===== src/rtl/zkbdmus_evq_if.sv =====
// rtl/zkbdmus_evq_if.sv - bus bundle for the keyboard/mouse event block
// master: host side, drives strobes, data, row address and read selects
// slave : device side, returns column read, mouse data and event FIFO status
interface zkbdmus_evq_if #(
   parameter int ROWS      = 8,
   parameter int COLS      = 5,
   parameter int EVQ_DEPTH = 8
);
   localparam int NKEYS = ROWS * COLS;
   localparam int KW    = $clog2(NKEYS);
   localparam int EW    = KW + 1;
   localparam int CW    = $clog2(EVQ_DEPTH + 1);

   logic [NKEYS-1:0] kbd_in;
   logic             kbd_stb;
   logic [7:0]       mus_in;
   logic [1:0]       mus_wsel;
   logic             mus_stb;
   logic             mus_delta;
   logic [ROWS-1:0]  zah;
   logic [COLS-1:0]  kbd_data;
   logic [1:0]       mus_rsel;
   logic [7:0]       mus_data;
   logic             ev_rd;
   logic [EW-1:0]    ev_data;
   logic             ev_empty;
   logic [CW-1:0]    ev_count;

   modport master (
      output kbd_in, kbd_stb, mus_in, mus_wsel, mus_stb, mus_delta,
             zah, mus_rsel, ev_rd,
      input  kbd_data, mus_data, ev_data, ev_empty, ev_count
   );

   modport slave (
      input  kbd_in, kbd_stb, mus_in, mus_wsel, mus_stb, mus_delta,
             zah, mus_rsel, ev_rd,
      output kbd_data, mus_data, ev_data, ev_empty, ev_count
   );
endinterface


===== src/rtl/zkbdmus_evq.sv =====
// rtl/zkbdmus_evq.sv - keyboard matrix scanner with key-event FIFO and mouse registers
// fclk : clock, all state on rising edge
// rst  : synchronous active-high reset
// bus  : slave side of zkbdmus_evq_if (matrix load/read, mouse write/read, event FIFO)
module zkbdmus_evq #(
   parameter int ROWS      = 8,
   parameter int COLS      = 5,
   parameter int EVQ_DEPTH = 8,
   parameter int MUS_AXES  = 3
) (
   input  logic          fclk,
   input  logic          rst,
   zkbdmus_evq_if.slave  bus
);
   localparam int NKEYS = ROWS * COLS;
   localparam int KW    = $clog2(NKEYS);
   localparam int EW    = KW + 1;
   localparam int CW    = $clog2(EVQ_DEPTH + 1);
   localparam int AW    = $clog2(EVQ_DEPTH);

   logic [NKEYS-1:0] kbd;
   logic [NKEYS-1:0] shd;
   logic [KW-1:0]    idx;
   logic [EW-1:0]    mem [EVQ_DEPTH];
   logic [AW-1:0]    wr_ptr;
   logic [AW-1:0]    rd_ptr;
   logic [CW-1:0]    count;
   logic [7:0]       btn;
   logic [7:0]       axis [1:MUS_AXES];

   logic             full;
   logic             empty;
   logic             push;
   logic             pop;
   logic [COLS-1:0]  kd;
   logic [7:0]       md;

   // Full is taken from the occupancy before this edge, so a same-cycle pop
   // never makes room for a push; the key is simply retried next pass.
   assign full  = (count == CW'(EVQ_DEPTH));
   assign empty = (count == '0);
   assign push  = (kbd[idx] != shd[idx]) && !full;
   assign pop   = bus.ev_rd && !empty;

   always_ff @(posedge fclk) begin
      if (rst) begin
         kbd    <= '0;
         shd    <= '0;
         idx    <= '0;
         wr_ptr <= '0;
         rd_ptr <= '0;
         count  <= '0;
         btn    <= 8'hFF;
         for (int a = 1; a <= MUS_AXES; a++) begin
            axis[a] <= 8'h00;
         end
      end else begin
         if (bus.kbd_stb) begin
            kbd <= bus.kbd_in;
         end
         idx <= (idx == KW'(NKEYS - 1)) ? '0 : idx + KW'(1);
         // Shadow only follows the matrix when the event was actually queued.
         if (push) begin
            shd[idx] <= kbd[idx];
            wr_ptr   <= wr_ptr + AW'(1);
         end
         if (pop) begin
            rd_ptr <= rd_ptr + AW'(1);
         end
         count <= count + CW'(push) - CW'(pop);
         if (bus.mus_stb) begin
            if (bus.mus_wsel == 2'd0) begin
               btn <= bus.mus_in;
            end
            for (int a = 1; a <= MUS_AXES; a++) begin
               if (bus.mus_wsel == 2'(a)) begin
                  axis[a] <= bus.mus_delta ? axis[a] + bus.mus_in : bus.mus_in;
               end
            end
         end
      end
   end

   // Storage needs no reset; occupancy and pointers define what is valid.
   always_ff @(posedge fclk) begin
      if (push) begin
         mem[wr_ptr] <= {kbd[idx], idx};
      end
   end

   // Column is pulled low by any pressed key on an addressed (low) row.
   always_comb begin
      kd = '1;
      for (int c = 0; c < COLS; c++) begin
         for (int r = 0; r < ROWS; r++) begin
            if (!bus.zah[r] && kbd[c*ROWS + r]) begin
               kd[c] = 1'b0;
            end
         end
      end
   end

   always_comb begin
      md = 8'hFF;
      if (bus.mus_rsel == 2'd0) begin
         md = btn;
      end
      for (int a = 1; a <= MUS_AXES; a++) begin
         if (bus.mus_rsel == 2'(a)) begin
            md = axis[a];
         end
      end
   end

   assign bus.kbd_data = kd;
   assign bus.mus_data = md;
   assign bus.ev_data  = mem[rd_ptr];
   assign bus.ev_empty = empty;
   assign bus.ev_count = count;
endmodule

===== src/flat_wrapper.sv =====
// flat-port wrapper written by rule: the top's interface ports become plain ports
module zkbdmus_evq_flat 
#(
   parameter int ROWS      = 8,
   parameter int COLS      = 5,
   parameter int EVQ_DEPTH = 8,
   parameter int MUS_AXES  = 3
)
  (fclk, rst, bus_kbd_in, bus_kbd_stb, bus_mus_in, bus_mus_wsel, bus_mus_stb, bus_mus_delta, bus_zah, bus_mus_rsel, bus_ev_rd, bus_kbd_data, bus_mus_data, bus_ev_data, bus_ev_empty, bus_ev_count);
  zkbdmus_evq_if #(.ROWS(ROWS), .COLS(COLS), .EVQ_DEPTH(EVQ_DEPTH)) bus_i ();
  input  logic fclk;
  input  logic rst;
  input wire logic [$bits(bus_i.kbd_in)-1:0] bus_kbd_in;
  input wire logic [$bits(bus_i.kbd_stb)-1:0] bus_kbd_stb;
  input wire logic [$bits(bus_i.mus_in)-1:0] bus_mus_in;
  input wire logic [$bits(bus_i.mus_wsel)-1:0] bus_mus_wsel;
  input wire logic [$bits(bus_i.mus_stb)-1:0] bus_mus_stb;
  input wire logic [$bits(bus_i.mus_delta)-1:0] bus_mus_delta;
  input wire logic [$bits(bus_i.zah)-1:0] bus_zah;
  input wire logic [$bits(bus_i.mus_rsel)-1:0] bus_mus_rsel;
  input wire logic [$bits(bus_i.ev_rd)-1:0] bus_ev_rd;
  output wire logic [$bits(bus_i.kbd_data)-1:0] bus_kbd_data;
  output wire logic [$bits(bus_i.mus_data)-1:0] bus_mus_data;
  output wire logic [$bits(bus_i.ev_data)-1:0] bus_ev_data;
  output wire logic [$bits(bus_i.ev_empty)-1:0] bus_ev_empty;
  output wire logic [$bits(bus_i.ev_count)-1:0] bus_ev_count;
  assign bus_i.kbd_in = bus_kbd_in;
  assign bus_i.kbd_stb = bus_kbd_stb;
  assign bus_i.mus_in = bus_mus_in;
  assign bus_i.mus_wsel = bus_mus_wsel;
  assign bus_i.mus_stb = bus_mus_stb;
  assign bus_i.mus_delta = bus_mus_delta;
  assign bus_i.zah = bus_zah;
  assign bus_i.mus_rsel = bus_mus_rsel;
  assign bus_i.ev_rd = bus_ev_rd;
  assign bus_kbd_data = bus_i.kbd_data;
  assign bus_mus_data = bus_i.mus_data;
  assign bus_ev_data = bus_i.ev_data;
  assign bus_ev_empty = bus_i.ev_empty;
  assign bus_ev_count = bus_i.ev_count;
  zkbdmus_evq #(.ROWS(ROWS), .COLS(COLS), .EVQ_DEPTH(EVQ_DEPTH), .MUS_AXES(MUS_AXES)) u_core (.fclk(fclk), .rst(rst), .bus(bus_i));
endmodule

===== config.mk =====
export PLATFORM = ihp-sg13g2
export DESIGN_NAME = zkbdmus_evq_flat
export DESIGN_NICKNAME = d
export VERILOG_FILES = /design/src/rtl/zkbdmus_evq_if.sv /design/src/rtl/zkbdmus_evq.sv /design/src/flat_wrapper.sv
export SDC_FILE = /design/constraint.sdc
export NUM_CORES = 1
export LEC_CHECK = 0
export ABC_AREA = 1
export BUFFER_PORTS_ARGS = -buffer_cell sg13g2_buf_2
export CORE_MARGIN = 24
export CORE_UTILIZATION = 50
export CTS_BUF_LIST = sg13g2_buf_2 sg13g2_buf_4 sg13g2_buf_8
export DETAILED_ROUTE_END_ITERATION = 7
export GPL_TIMING_DRIVEN = 1
export PLACE_DENSITY = 0.81
export SETUP_SLACK_MARGIN = 0.2
export SYNTH_ARGS = -nofsm -noshare
export SYNTH_HDL_FRONTEND = slang
export SYNTH_SLANG_ARGS = --single-unit

===== constraint.sdc =====
create_clock -name fclk -period 1.8 [get_ports fclk]
set_input_delay 0.09 -clock fclk [delete_from_list [all_inputs] [get_ports fclk]]
set_output_delay 0.09 -clock fclk [all_outputs]
set_load 0.02 [all_outputs]

==> reports/metrics.csv, run 1 <==
metric;value;unit
Worst slew margin;0.792;
CTS tree;built;
design area;24200;um^2
initial antenna violation count;0;
pin count of the biggest net entering global routing;17;
global-route usage over all layers;0.0968;
Setup Skew;6.68;ps
CTS sink cnt;187;
maximum VDD drop;12000;uV
syn_area_per_cell;14.3;um^2
first-pass GRT wire length;67.4;mm
DIE WIDTH;243;um
# nets final;1842;
vias in the first global route;10246;
pins over their fanout limit;1;
Die Ht;243;um
placed inst area;21600;um^2
fillcell total;1751;
via count;10487;
area share of the largest cell type after synthesis;0.483;
clock slew at reported path FFs;30;ps
fin util;0.658;
Synth area leader;dfrbpq_1;
Site Rows;50;
Worst Setup Start Kind;flip-flop;
GPL Wtd Cong;0.558;
Pwr per Cell Area;470;nW/um^2
num ports;91;
min-delay worst type;in2reg;
IO Port Bufs;90;
worst slack, placed;-51.1;ps
core area;36700;um^2
status;finished, violations left;
crit path time final;1920;ps
yosys warns;2;
share of layout cells above drive strength 1;0.175;
RSZ-0062 raised after global routing;yes;
Area Overhead vs Synth;27.5;%
#FFs+latches synth;187;
Post-Synthesis Cells;1330;
root buffer cell;buf_8;
Critical Path AT;2090;ps
Distinct cells, synth;32;
drc violations;0;
max cap viols;0;
fin. max-slew vios;0;
Num CTS Buffers;49;
Reg area;9170;um^2
Fmax;520;MHz
post-synthesis sequential area ratio;0.483;
Final Hold Fails;0;
Placed Cells incl. Taps;1649;
worst setup margin;-123;ps
Routed Antenna Nets;0;
failing checks;max-fanout violations, negative setup slack;
DIE AREA;58900;um^2
Total Routed Length;43.8;mm
DRT iter0 DRCs;559;
hpwl dp;31.0;mm
nature of the critical path endpoint;flip-flop;
fin crit share;1.07;
Static Leak;954;nW
pin slew with the least headroom to its limit;520;ps
Crit path required time;1970;ps
clk buf depth;3;
Crit Path Class;reg2reg;
worst skew pair latency;310;ps
H-tree depth;5;
crit-path max FO;7;
Routed wire per std cell;24.6;um
DR pass1 iterations;4;
Post-Layout Cell Count;1780;
vias per cell;5.89;
mapped cell area;19000;um^2
area taken by multi-input logic gates;8200;um^2
diodes inserted;0;
Final setup viols;102;
synth top area cells;dfrbpq_1 (48%), o21ai_1 (11%), nand2_1 (8.1%), a21oi_1 (7.5%), inv_1 (4.8%);
grt ovf;0;
initial core utilization;0.516;
Well Taps;0;
[logic make-up after synthesis]
logic type	Yosys count	share of synthesized area
other cells	1	0.000383
simple gates	407	0.174
mux	7	0.00670
buf+inv	258	0.0967
flops	187	0.483
xor+xnor	22	0.0168
compound gates	448	0.222
[layout by cell type (no fill, tap or decap)]
master / count
nand3b_1: 5
nor2_2: 16
buf_1: 103
nor3_1: 11
a21oi_1: 151
mux2_1: 7
xor2_1: 13
nand2b_1: 3
o21ai_1: 234
and4_1: 5
dfrbpq_1: 181
inv_2: 2
nand2_1: 168
buf_4: 14
nand2_2: 72
a21oi_2: 5
inv_4: 6
tiehi: 187
buf_16: 1
nor4_1: 1
nor2b_1: 6
nand3_1: 39
a21o_1: 21
inv_1: 171
a22oi_1: 36
dfrbpq_2: 6
buf_8: 75
and2_1: 1
buf_2: 108
nor2b_2: 3
inv_8: 1
dlygate4sd3_1: 41
nor2_1: 67
nor3_2: 3
nand4_1: 7
xnor2_1: 9
a221oi_1: 1
[where the power goes]
| group | switching [mW] | internal (mW) |
|---|---|---|
| registers | 0.175 | 6.07 |
| logic | 1.09 | 0.781 |
| clock network | 1.24 | 2.01 |
[stage by stage]
step / total power [mW] / TNS, ps / hold WS (ps)
after floorplan: 7.28 / 0 / 190
after global placement: 7.76 / 0 / 257
after global routing: 11.7 / -17360 / 5.69
final: 11.4 / -6520 / 29.1
after detailed placement: 7.82 / -1040 / 263
after CTS: 11.2 / -222 / 0.804
[registers in the layout, summed over array words and instances, names as in the netlist, named ones only]
| register | flops |
|---|---|
| u_core.kbd | 40 |
| u_core.bus.ev_count | 4 |
| u_core.mem | 56 |
| u_core.btn | 8 |
| u_core.rd_ptr | 3 |
| u_core.axis | 24 |
| u_core.shd | 40 |
| u_core.wr_ptr | 3 |
| u_core.idx | 6 |
[timing repair]
action,CTS,global route
hold buffers,40,1
pin swaps,20,27
resized for setup,45,40
endpoints found under the hold margin,39,1
setup buffers,21,14
endpoints found under the setup margin,110,112
[Yosys cell counts, drive strengths merged]
library cell  count
a21o             21
a21oi           156
a221oi            1
a22oi            36
and2              1
and4              5
buf              83
dfrbpq          187
inv             175
mux2              7
nand2           240
nand2b            3
nand3            39
nand3b            5
nand4             7
nor2             83
nor2b             9
nor3             14
nor4              1
o21ai           234
tiehi             1
xnor2             9
xor2             13
[per-layer routing]
layer | global-route usage | vias to the layer above | wire length [um]
Metal2 | 0.241 | 4777 | 22400
Metal1 | - | 5254 | -
Metal4 | 0.00385 | 8 | 2620
Metal5 | 0 | - | 40
Metal3 | 0.151 | 448 | 18700
[critical path, cell delays in order, from the launching register on]
cell and delay, ps:
dfrbpq_2 230, buf_1 110, nand2_2 70, buf_8 100
nor2_1 40, nor2_1 60, nand3_1 100, nand3_1 60
nand2_1 70, nor2b_2 60, nand2_2 110, nand2_2 50
nand2_2 60, nor2_2 100, inv_4 80, buf_8 90
nor2_2 70, buf_8 110, nand2_2 50, buf_1 80
a21oi_1 100
[path summary, 6_finish.rpt]
| check | start | slack [ps] | to | depth (start not counted) |
|---|---|---|---|---|
| worst min register to register | u_core.shd[4]$_SDFFE_PP0P_ | 290 | u_core.shd[4]$_SDFFE_PP0P_ | 2 |
| worst max-delay path | u_core.idx[1]$_SDFF_PP0_ | -120 | u_core.shd[30]$_SDFFE_PP0P_ | 20 |
| worst min-delay path | rst | 30 | u_core.btn[0]$_SDFFE_PP1P_ | 3 |
| worst max register to register | u_core.idx[1]$_SDFF_PP0_ | -120 | u_core.shd[30]$_SDFFE_PP0P_ | 20 |
[area by class of cell]
type | count | area share
clock buffer | 50 | 0.0482
clock inverter | 5 | 0.00113
inverter | 175 | 0.0414
multi-input combinational | 884 | 0.339
sequential | 187 | 0.379
tie | 187 | 0.0561
timing repair buffer | 292 | 0.134
Note: power is estimated with default switching activity, not from simulation.
==> run 2: changes to the inputs <==
- CORE_UTILIZATION: 50 -> 45
- PLACE_DENSITY: 0.81 -> 0.75
==> run 2 against run 1 <==
Net effect:
- the run still ends with max-fanout violations, negative setup slack unresolved
- via count is 3.9% lower
- core utilization is 6.5 points lower
- sequential share of layout area is 0.27 points lower
- clock power hardly changed
- power is 0.71% lower
- critical path type unchanged
- largest power group unchanged
==> reports/metrics.csv, run 2 (synthesized netlist as in run 1, its figures left out) <==
metric;value;unit
Worst Hold End;u_core.btn[1]$_SDFFE_PP1P_;
worst setup margin;-109;ps
Pwr per Cell Area;463;nW/um^2
Static Leak;1200;nW
H-tree depth;5;
RR Endpoint;u_core.mem[5][0]$_DFFE_PP_;
WHS;30.9;ps
Routed Antenna Nets;0;
first-pass GRT wire length;65.7;mm
fin. max-slew vios;0;
vias per cell;5.63;
num ports;91;
CTS tree;built;
DIE WIDTH;253;um
worst skew pair latency;310;ps
initial antenna violation count;0;
Num CTS Buffers;49;
most frequent cells in the layout;o21ai_1 (234), tiehi (187), dfrbpq_1 (181);
Die Ht;253;um
Fmax;524;MHz
Site Rows;53;
P_sw;2.43;mW
Well Taps;0;
maximum VDD drop;11600;uV
Setup Skew;14.2;ps
core area;41100;um^2
fin util;0.593;
global-route usage over all layers;0.0855;
r2r setup slk;-110;ps
Final setup viols;93;
most common cell after layout, fill and taps aside;o21ai_1;
Final Hold Fails;0;
pins over their fanout limit;1;
Area Overhead vs Synth;28.4;%
min-delay worst type;in2reg;
cell internal pwr;8.86;mW
Total Routed Length;42.4;mm
DRT iter0 DRCs;647;
clock slew at reported path FFs;30;ps
share of layout cells above drive strength 1;0.185;
failing checks;max-fanout violations, negative setup slack;
reg2reg path depth;21;
max cap viols;0;
DR pass1 iterations;5;
GPL Wtd Cong;0.518;
fin crit share;1.06;
Worst Setup Start Kind;flip-flop;
initial core utilization;0.462;
Flop pwr share;0.554;
Worst Min Path Start;rst;
status;finished, violations left;
Crit path required time;1990;ps
Routed wire per std cell;23.7;um
IO Port Bufs;90;
crit-path max FO;8;
via count;10077;
hold depth;3;
Final Power;11.3;mW
vias in the first global route;9931;
pin count of the biggest net entering global routing;17;
CTS sink cnt;187;
hpwl dp;31.0;mm
leading registers by flop count;u_core.mem: 56 flops, u_core.kbd: 40 flops, u_core.shd: 40 flops;
drc violations;0;
nature of the critical path endpoint;flip-flop;
DIE AREA;64200;um^2
Worst slew margin;0.795;
pin slew with the least headroom to its limit;514;ps
max reg flops;56;
root buffer cell;buf_8;
# nets final;1853;
Crit Path Class;reg2reg;
diodes inserted;0;
clock network fraction of total power;0.286;
crit path time final;1910;ps
Critical Path AT;2090;ps
Comb power frac;0.160;
grt ovf;0;
Top reg by flops;u_core.mem;
RSZ-0062 raised after global routing;yes;
worst r2r src;u_core.idx[0]$_SDFF_PP0_;
net switching share of the total power;0.215;
clk buf depth;3;
-- run 2: worst max-delay path: stages, from the launching register on --
cell and delay [ps]:
dfrbpq_2 240, buf_8 100, nor2_2 50, buf_8 80, nand2_2 30, o21ai_1 50
nor2_1 110, nor2_2 60, nor2_2 60, nor2_2 40, nor2_2 60, nand2_2 100
nand2_2 60, nand2_2 60, nor2_2 100, inv_4 60, nor2_2 70, nand3_1 140
buf_2 150, buf_1 90, nand2_2 30, o21ai_1 40
-- run 2: layer usage --
| layer | wire length [um] | global-route usage |
|---|---|---|
| Metal3 | 17900 | 0.131 |
| Metal5 | 67 | 0 |
| Metal2 | 22500 | 0.216 |
| Metal4 | 1820 | 0.00389 |
-- run 2: worst max path at each step --
stage / from / to / slack [ps] / cells past startpoint
4_1_cts: u_core.idx[0]$_SDFF_PP0_ / u_core.shd[14]$_SDFFE_PP0P_ / -20 / 21
3_5_place_dp: u_core.idx[0]$_SDFF_PP0_ / u_core.mem[2][6]$_DFFE_PP_ / -110 / 17
5_1_grt: u_core.idx[0]$_SDFF_PP0_ / u_core.mem[5][0]$_DFFE_PP_ / -240 / 21
6_report: u_core.idx[0]$_SDFF_PP0_ / u_core.mem[5][0]$_DFFE_PP_ / -110 / 21
3_3_place_gp: u_core.idx[0]$_SDFF_PP0_ / u_core.shd[22]$_SDFFE_PP0P_ / -20 / 20
2_1_floorplan: u_core.idx[0]$_SDFF_PP0_ / u_core.shd[10]$_SDFFE_PP0P_ / 80 / 21
-- run 2: layout make-up --
cell class,count,area (um^2)
Clock buffer,50,1160
Clock inverter,5,27.2
Fill cell,2162,16700
Inverter,175,991
Multi-Input combinational cell,884,8260
Sequential cell,187,9170
Tie cell,187,1360
Timing Repair Buffer,303,3370
-- run 2: what timing repair did --
item / 4_1_cts / 5_1_grt
hold buffers: 41 / 1
setup buffers: 10 / 20
endpoints found under the setup margin: 105 / 114
gates resized for setup: 55 / 51
hold endpoints to repair: 40 / 1
pin swaps: 20 / 33
-- run 2: power by group through the flow --
stage	Sequential, mW	Clock [mW]	Combinational (mW)
global placement	6.29	0	1.47
finish	6.25	3.22	1.81
floorplan	6.24	0	1.04
CTS	6.25	3.26	1.65
detailed placement	6.29	0	1.51
global route	6.27	3.43	2.00
-- run 2: through the flow --
step | TNS, ps | setup WS (ps) | cells | area, um^2
after CTS | -139 | -22.4 | 1770 | 23900
after floorplan | 0 | 77.8 | 1516 | 20500
after global routing | -17530 | -236 | 1791 | 24400
final | -4440 | -109 | 1791 | 24400
after global placement | -222 | -22.9 | 1664 | 21700
after detailed placement | -3180 | -113 | 1664 | 21700
==> run 3: changes to the inputs <==
- BUFFER_PORTS_ARGS: -buffer_cell sg13g2_buf_2 -> default
- DONT_BUFFER_PORTS: default -> 1
- PLACE_DENSITY: 0.75 -> 0.72
==> run 3 against run 2 <==
Net effect:
- the run still ends with max-fanout violations, negative setup slack unresolved
- clock power about the same
- maximum frequency up 1.5%
- worst hold slack lost 5.1 ps
- die area stayed put
- via count did not move
- setup slack improved by 29 ps
- clock skew increased by 1.1 ps
- combinational power fell by 9%
- power decreased by 0.92%
- flip-flop and latch count unchanged
- sequential share of layout area increased by 0.99 points
- non-clock buffer count fell by 66
==> reports/metrics.csv, run 3 (synthesized netlist as in run 1, its figures left out) <==
metric;value;unit
IO Port Bufs;0;
vias per cell;5.85;
fin. max-slew vios;0;
CTS sink cnt;187;
Setup Skew;15.3;ps
fin crit share;1.04;
status;finished, violations left;
Static Leak;1230;nW
WL Metal3;18.7;mm
global-route usage over all layers;0.0845;
DIE AREA;64200;um^2
clock slew at reported path FFs;30;ps
clock network fraction of total power;0.289;
Metal2 WL;22.2;mm
Comb power frac;0.148;
GPL Wtd Cong;0.523;
Flop pwr share;0.563;
share of layout cells above drive strength 1;0.136;
maximum VDD drop;15000;uV
diodes inserted;0;
net switching share of the total power;0.217;
core area;41100;um^2
slowest CP cell;dfrbpq_2;
hold depth;3;
top layer in use;Metal5;
RSZ-0062 raised after global routing;yes;
critical path's top delay family;simple AND/OR/NAND/NOR gates;
fillcell total;2214;
first-pass GRT wire length;64.4;mm
Area Overhead vs Synth;25.1;%
via count;10077;
crit path time final;1880;ps
CTS tree;built;
worst r2r src;u_core.idx[0]$_SDFF_PP0_;
WHS;25.8;ps
max cap viols;0;
P_sw;2.42;mW
Placed Cells incl. Taps;1549;
Die Ht;253;um
max reg flops;56;
initial antenna violation count;0;
pin slew with the least headroom to its limit;514;ps
clk buf depth;3;
Pwr per Cell Area;471;nW/um^2
Final setup viols;26;
crit-path cells;nor2_2 -> buf_1 -> nand2_1 -> o21ai_1 -> nor2_1 -> nor2_1 -> nor2_2 -> nor2_2 -> nor2_2 -> nand2_2 -> nand2_2 -> nand2_2 -> nor2_2 -> buf_1 -> buf_1 -> buf_2 -> buf_1 -> buf_1 -> buf_2 -> buf_2 -> xnor2_1 -> nor2_1;
root buffer cell;buf_8;
biggest cell delay along the critical path;250;ps
most frequent cells in the layout;o21ai_1 (234), tiehi (187), dfrbpq_1 (181);
DR pass1 iterations;5;
Routed Antenna Nets;0;
reg2reg path depth;22;
Well Taps;0;
failing checks;max-fanout violations, negative setup slack;
# nets final;1787;
vias in the first global route;9709;
leading registers by flop count;u_core.mem: 56 flops, u_core.kbd: 40 flops, u_core.shd: 40 flops;
Final Power;11.2;mW
hpwl dp;30.2;mm
Worst slew margin;0.795;
min-delay worst type;in2reg;
pins over their fanout limit;1;
DIE WIDTH;253;um
r2r setup slk;-80;ps
Post-Layout Cell Count;1724;
grt ovf;0;
crit-path max FO;6;
pin count of the biggest net entering global routing;61;
Total Routed Length;42.9;mm
cell internal pwr;8.76;mW
DR WL Metal4;1.94;mm
Worst Min Path Start;bus_mus_in[0];
Worst Hold End;u_core.axis[0][16]$_SDFFCE_PN0P_;
drc violations;0;
num ports;91;
worst skew pair latency;320;ps
Worst Setup Start Kind;flip-flop;
Num CTS Buffers;49;
Final Hold Fails;0;
nature of the critical path endpoint;flip-flop;
DRT iter0 DRCs;823;
Crit Path Class;reg2reg;
initial core utilization;0.462;
Routed wire per std cell;24.9;um
Crit path required time;1990;ps
WP buf/inv;8;
Site Rows;53;
worst setup margin;-80.0;ps
Fmax;532;MHz
Top reg by flops;u_core.mem;
H-tree depth;5;
RR Endpoint;u_core.wr_ptr[0]$_SDFFE_PP0P_;
most common cell after layout, fill and taps aside;o21ai_1;
Critical Path AT;2070;ps
## run 3: cell count changes in the layout (fill, tap and decap cells not counted), moves of 7 or more
cell,previous run,this run
dlygate4sd3_1,42,57
buf_2,116,25
buf_1,110,119
nand2_2,86,79
nand2_1,154,161
## run 3: power groups by stage
stage          registers, mW  logic (mW)  clock network [mW]
4_1_cts                 6.29        1.49                3.28
5_1_grt                 6.32        1.82                3.46
6_report                6.30        1.65                3.23
2_1_floorplan           6.24        1.04                   0
3_5_place_dp            6.34        1.31                   0
3_3_place_gp            6.33        1.28                   0
## run 3: metrics by stage
step / util / cell area [um^2] / worst slack [ps] / TNS, ps
finish: 0.578 / 23700 / -80.0 / -461
global route: 0.578 / 23700 / -194 / -8370
CTS: 0.563 / 23100 / 17.4 / 0
detailed placement: 0.504 / 20700 / -105 / -1620
global placement: 0.504 / 20700 / -16.5 / -97.2
floorplan: - / 20500 / 77.8 / 0
## run 3: worst max-delay path by stage
stage                                     to  cells past startpoint  slack (ps)                startpoint
2_1_floorplan    u_core.shd[10]$_SDFFE_PP0P_                     21          80  u_core.idx[0]$_SDFF_PP0_
3_3_place_gp     u_core.shd[24]$_SDFFE_PP0P_                     16         -20  u_core.idx[4]$_SDFF_PP0_
3_5_place_dp      u_core.mem[5][0]$_DFFE_PP_                     18        -110  u_core.idx[1]$_SDFF_PP0_
4_1_cts          u_core.shd[25]$_SDFFE_PP0P_                     20          20  u_core.idx[0]$_SDFF_PP0_
5_1_grt        u_core.wr_ptr[0]$_SDFFE_PP0P_                     22        -190  u_core.idx[0]$_SDFF_PP0_
6_report       u_core.wr_ptr[0]$_SDFFE_PP0P_                     22         -80  u_core.idx[0]$_SDFF_PP0_
## run 3: layout make-up
type / instances / area [um^2] / share of cell area
flip-flops and latches: 187 / 9170 / 0.387
repair buffers: 237 / 2780 / 0.117
tie cells: 187 / 1360 / 0.0572
inverters: 175 / 1000 / 0.0421
clock inverters: 5 / 27.2 / 0.00115
multi-input cells: 884 / 8240 / 0.347
clock buffers: 49 / 1160 / 0.0487
## run 3: what timing repair did
item | CTS | global route
setup endpoints to repair | 107 | 114
resized for setup | 30 | 65
pin swaps | 21 | 36
hold buffers | 56 | 1
endpoints found under the hold margin | 77 | 1
setup buffers | 24 | 27
## run 3: tightest hold or removal path, delay by kind of cell
| family | cells | cell delay, ps |
|---|---|---|
| xor+xnor | 1 | 90 |
| compound gates | 1 | 60 |
| buf+inv | 1 | 50 |
## run 3: layer usage
| layer | vias up | GRT usage |
|---|---|---|
| Metal5 | - | 0 |
| Metal4 | 7 | 0.000938 |
| Metal3 | 386 | 0.132 |
| Metal2 | 4552 | 0.214 |
| Metal1 | 5132 | - |
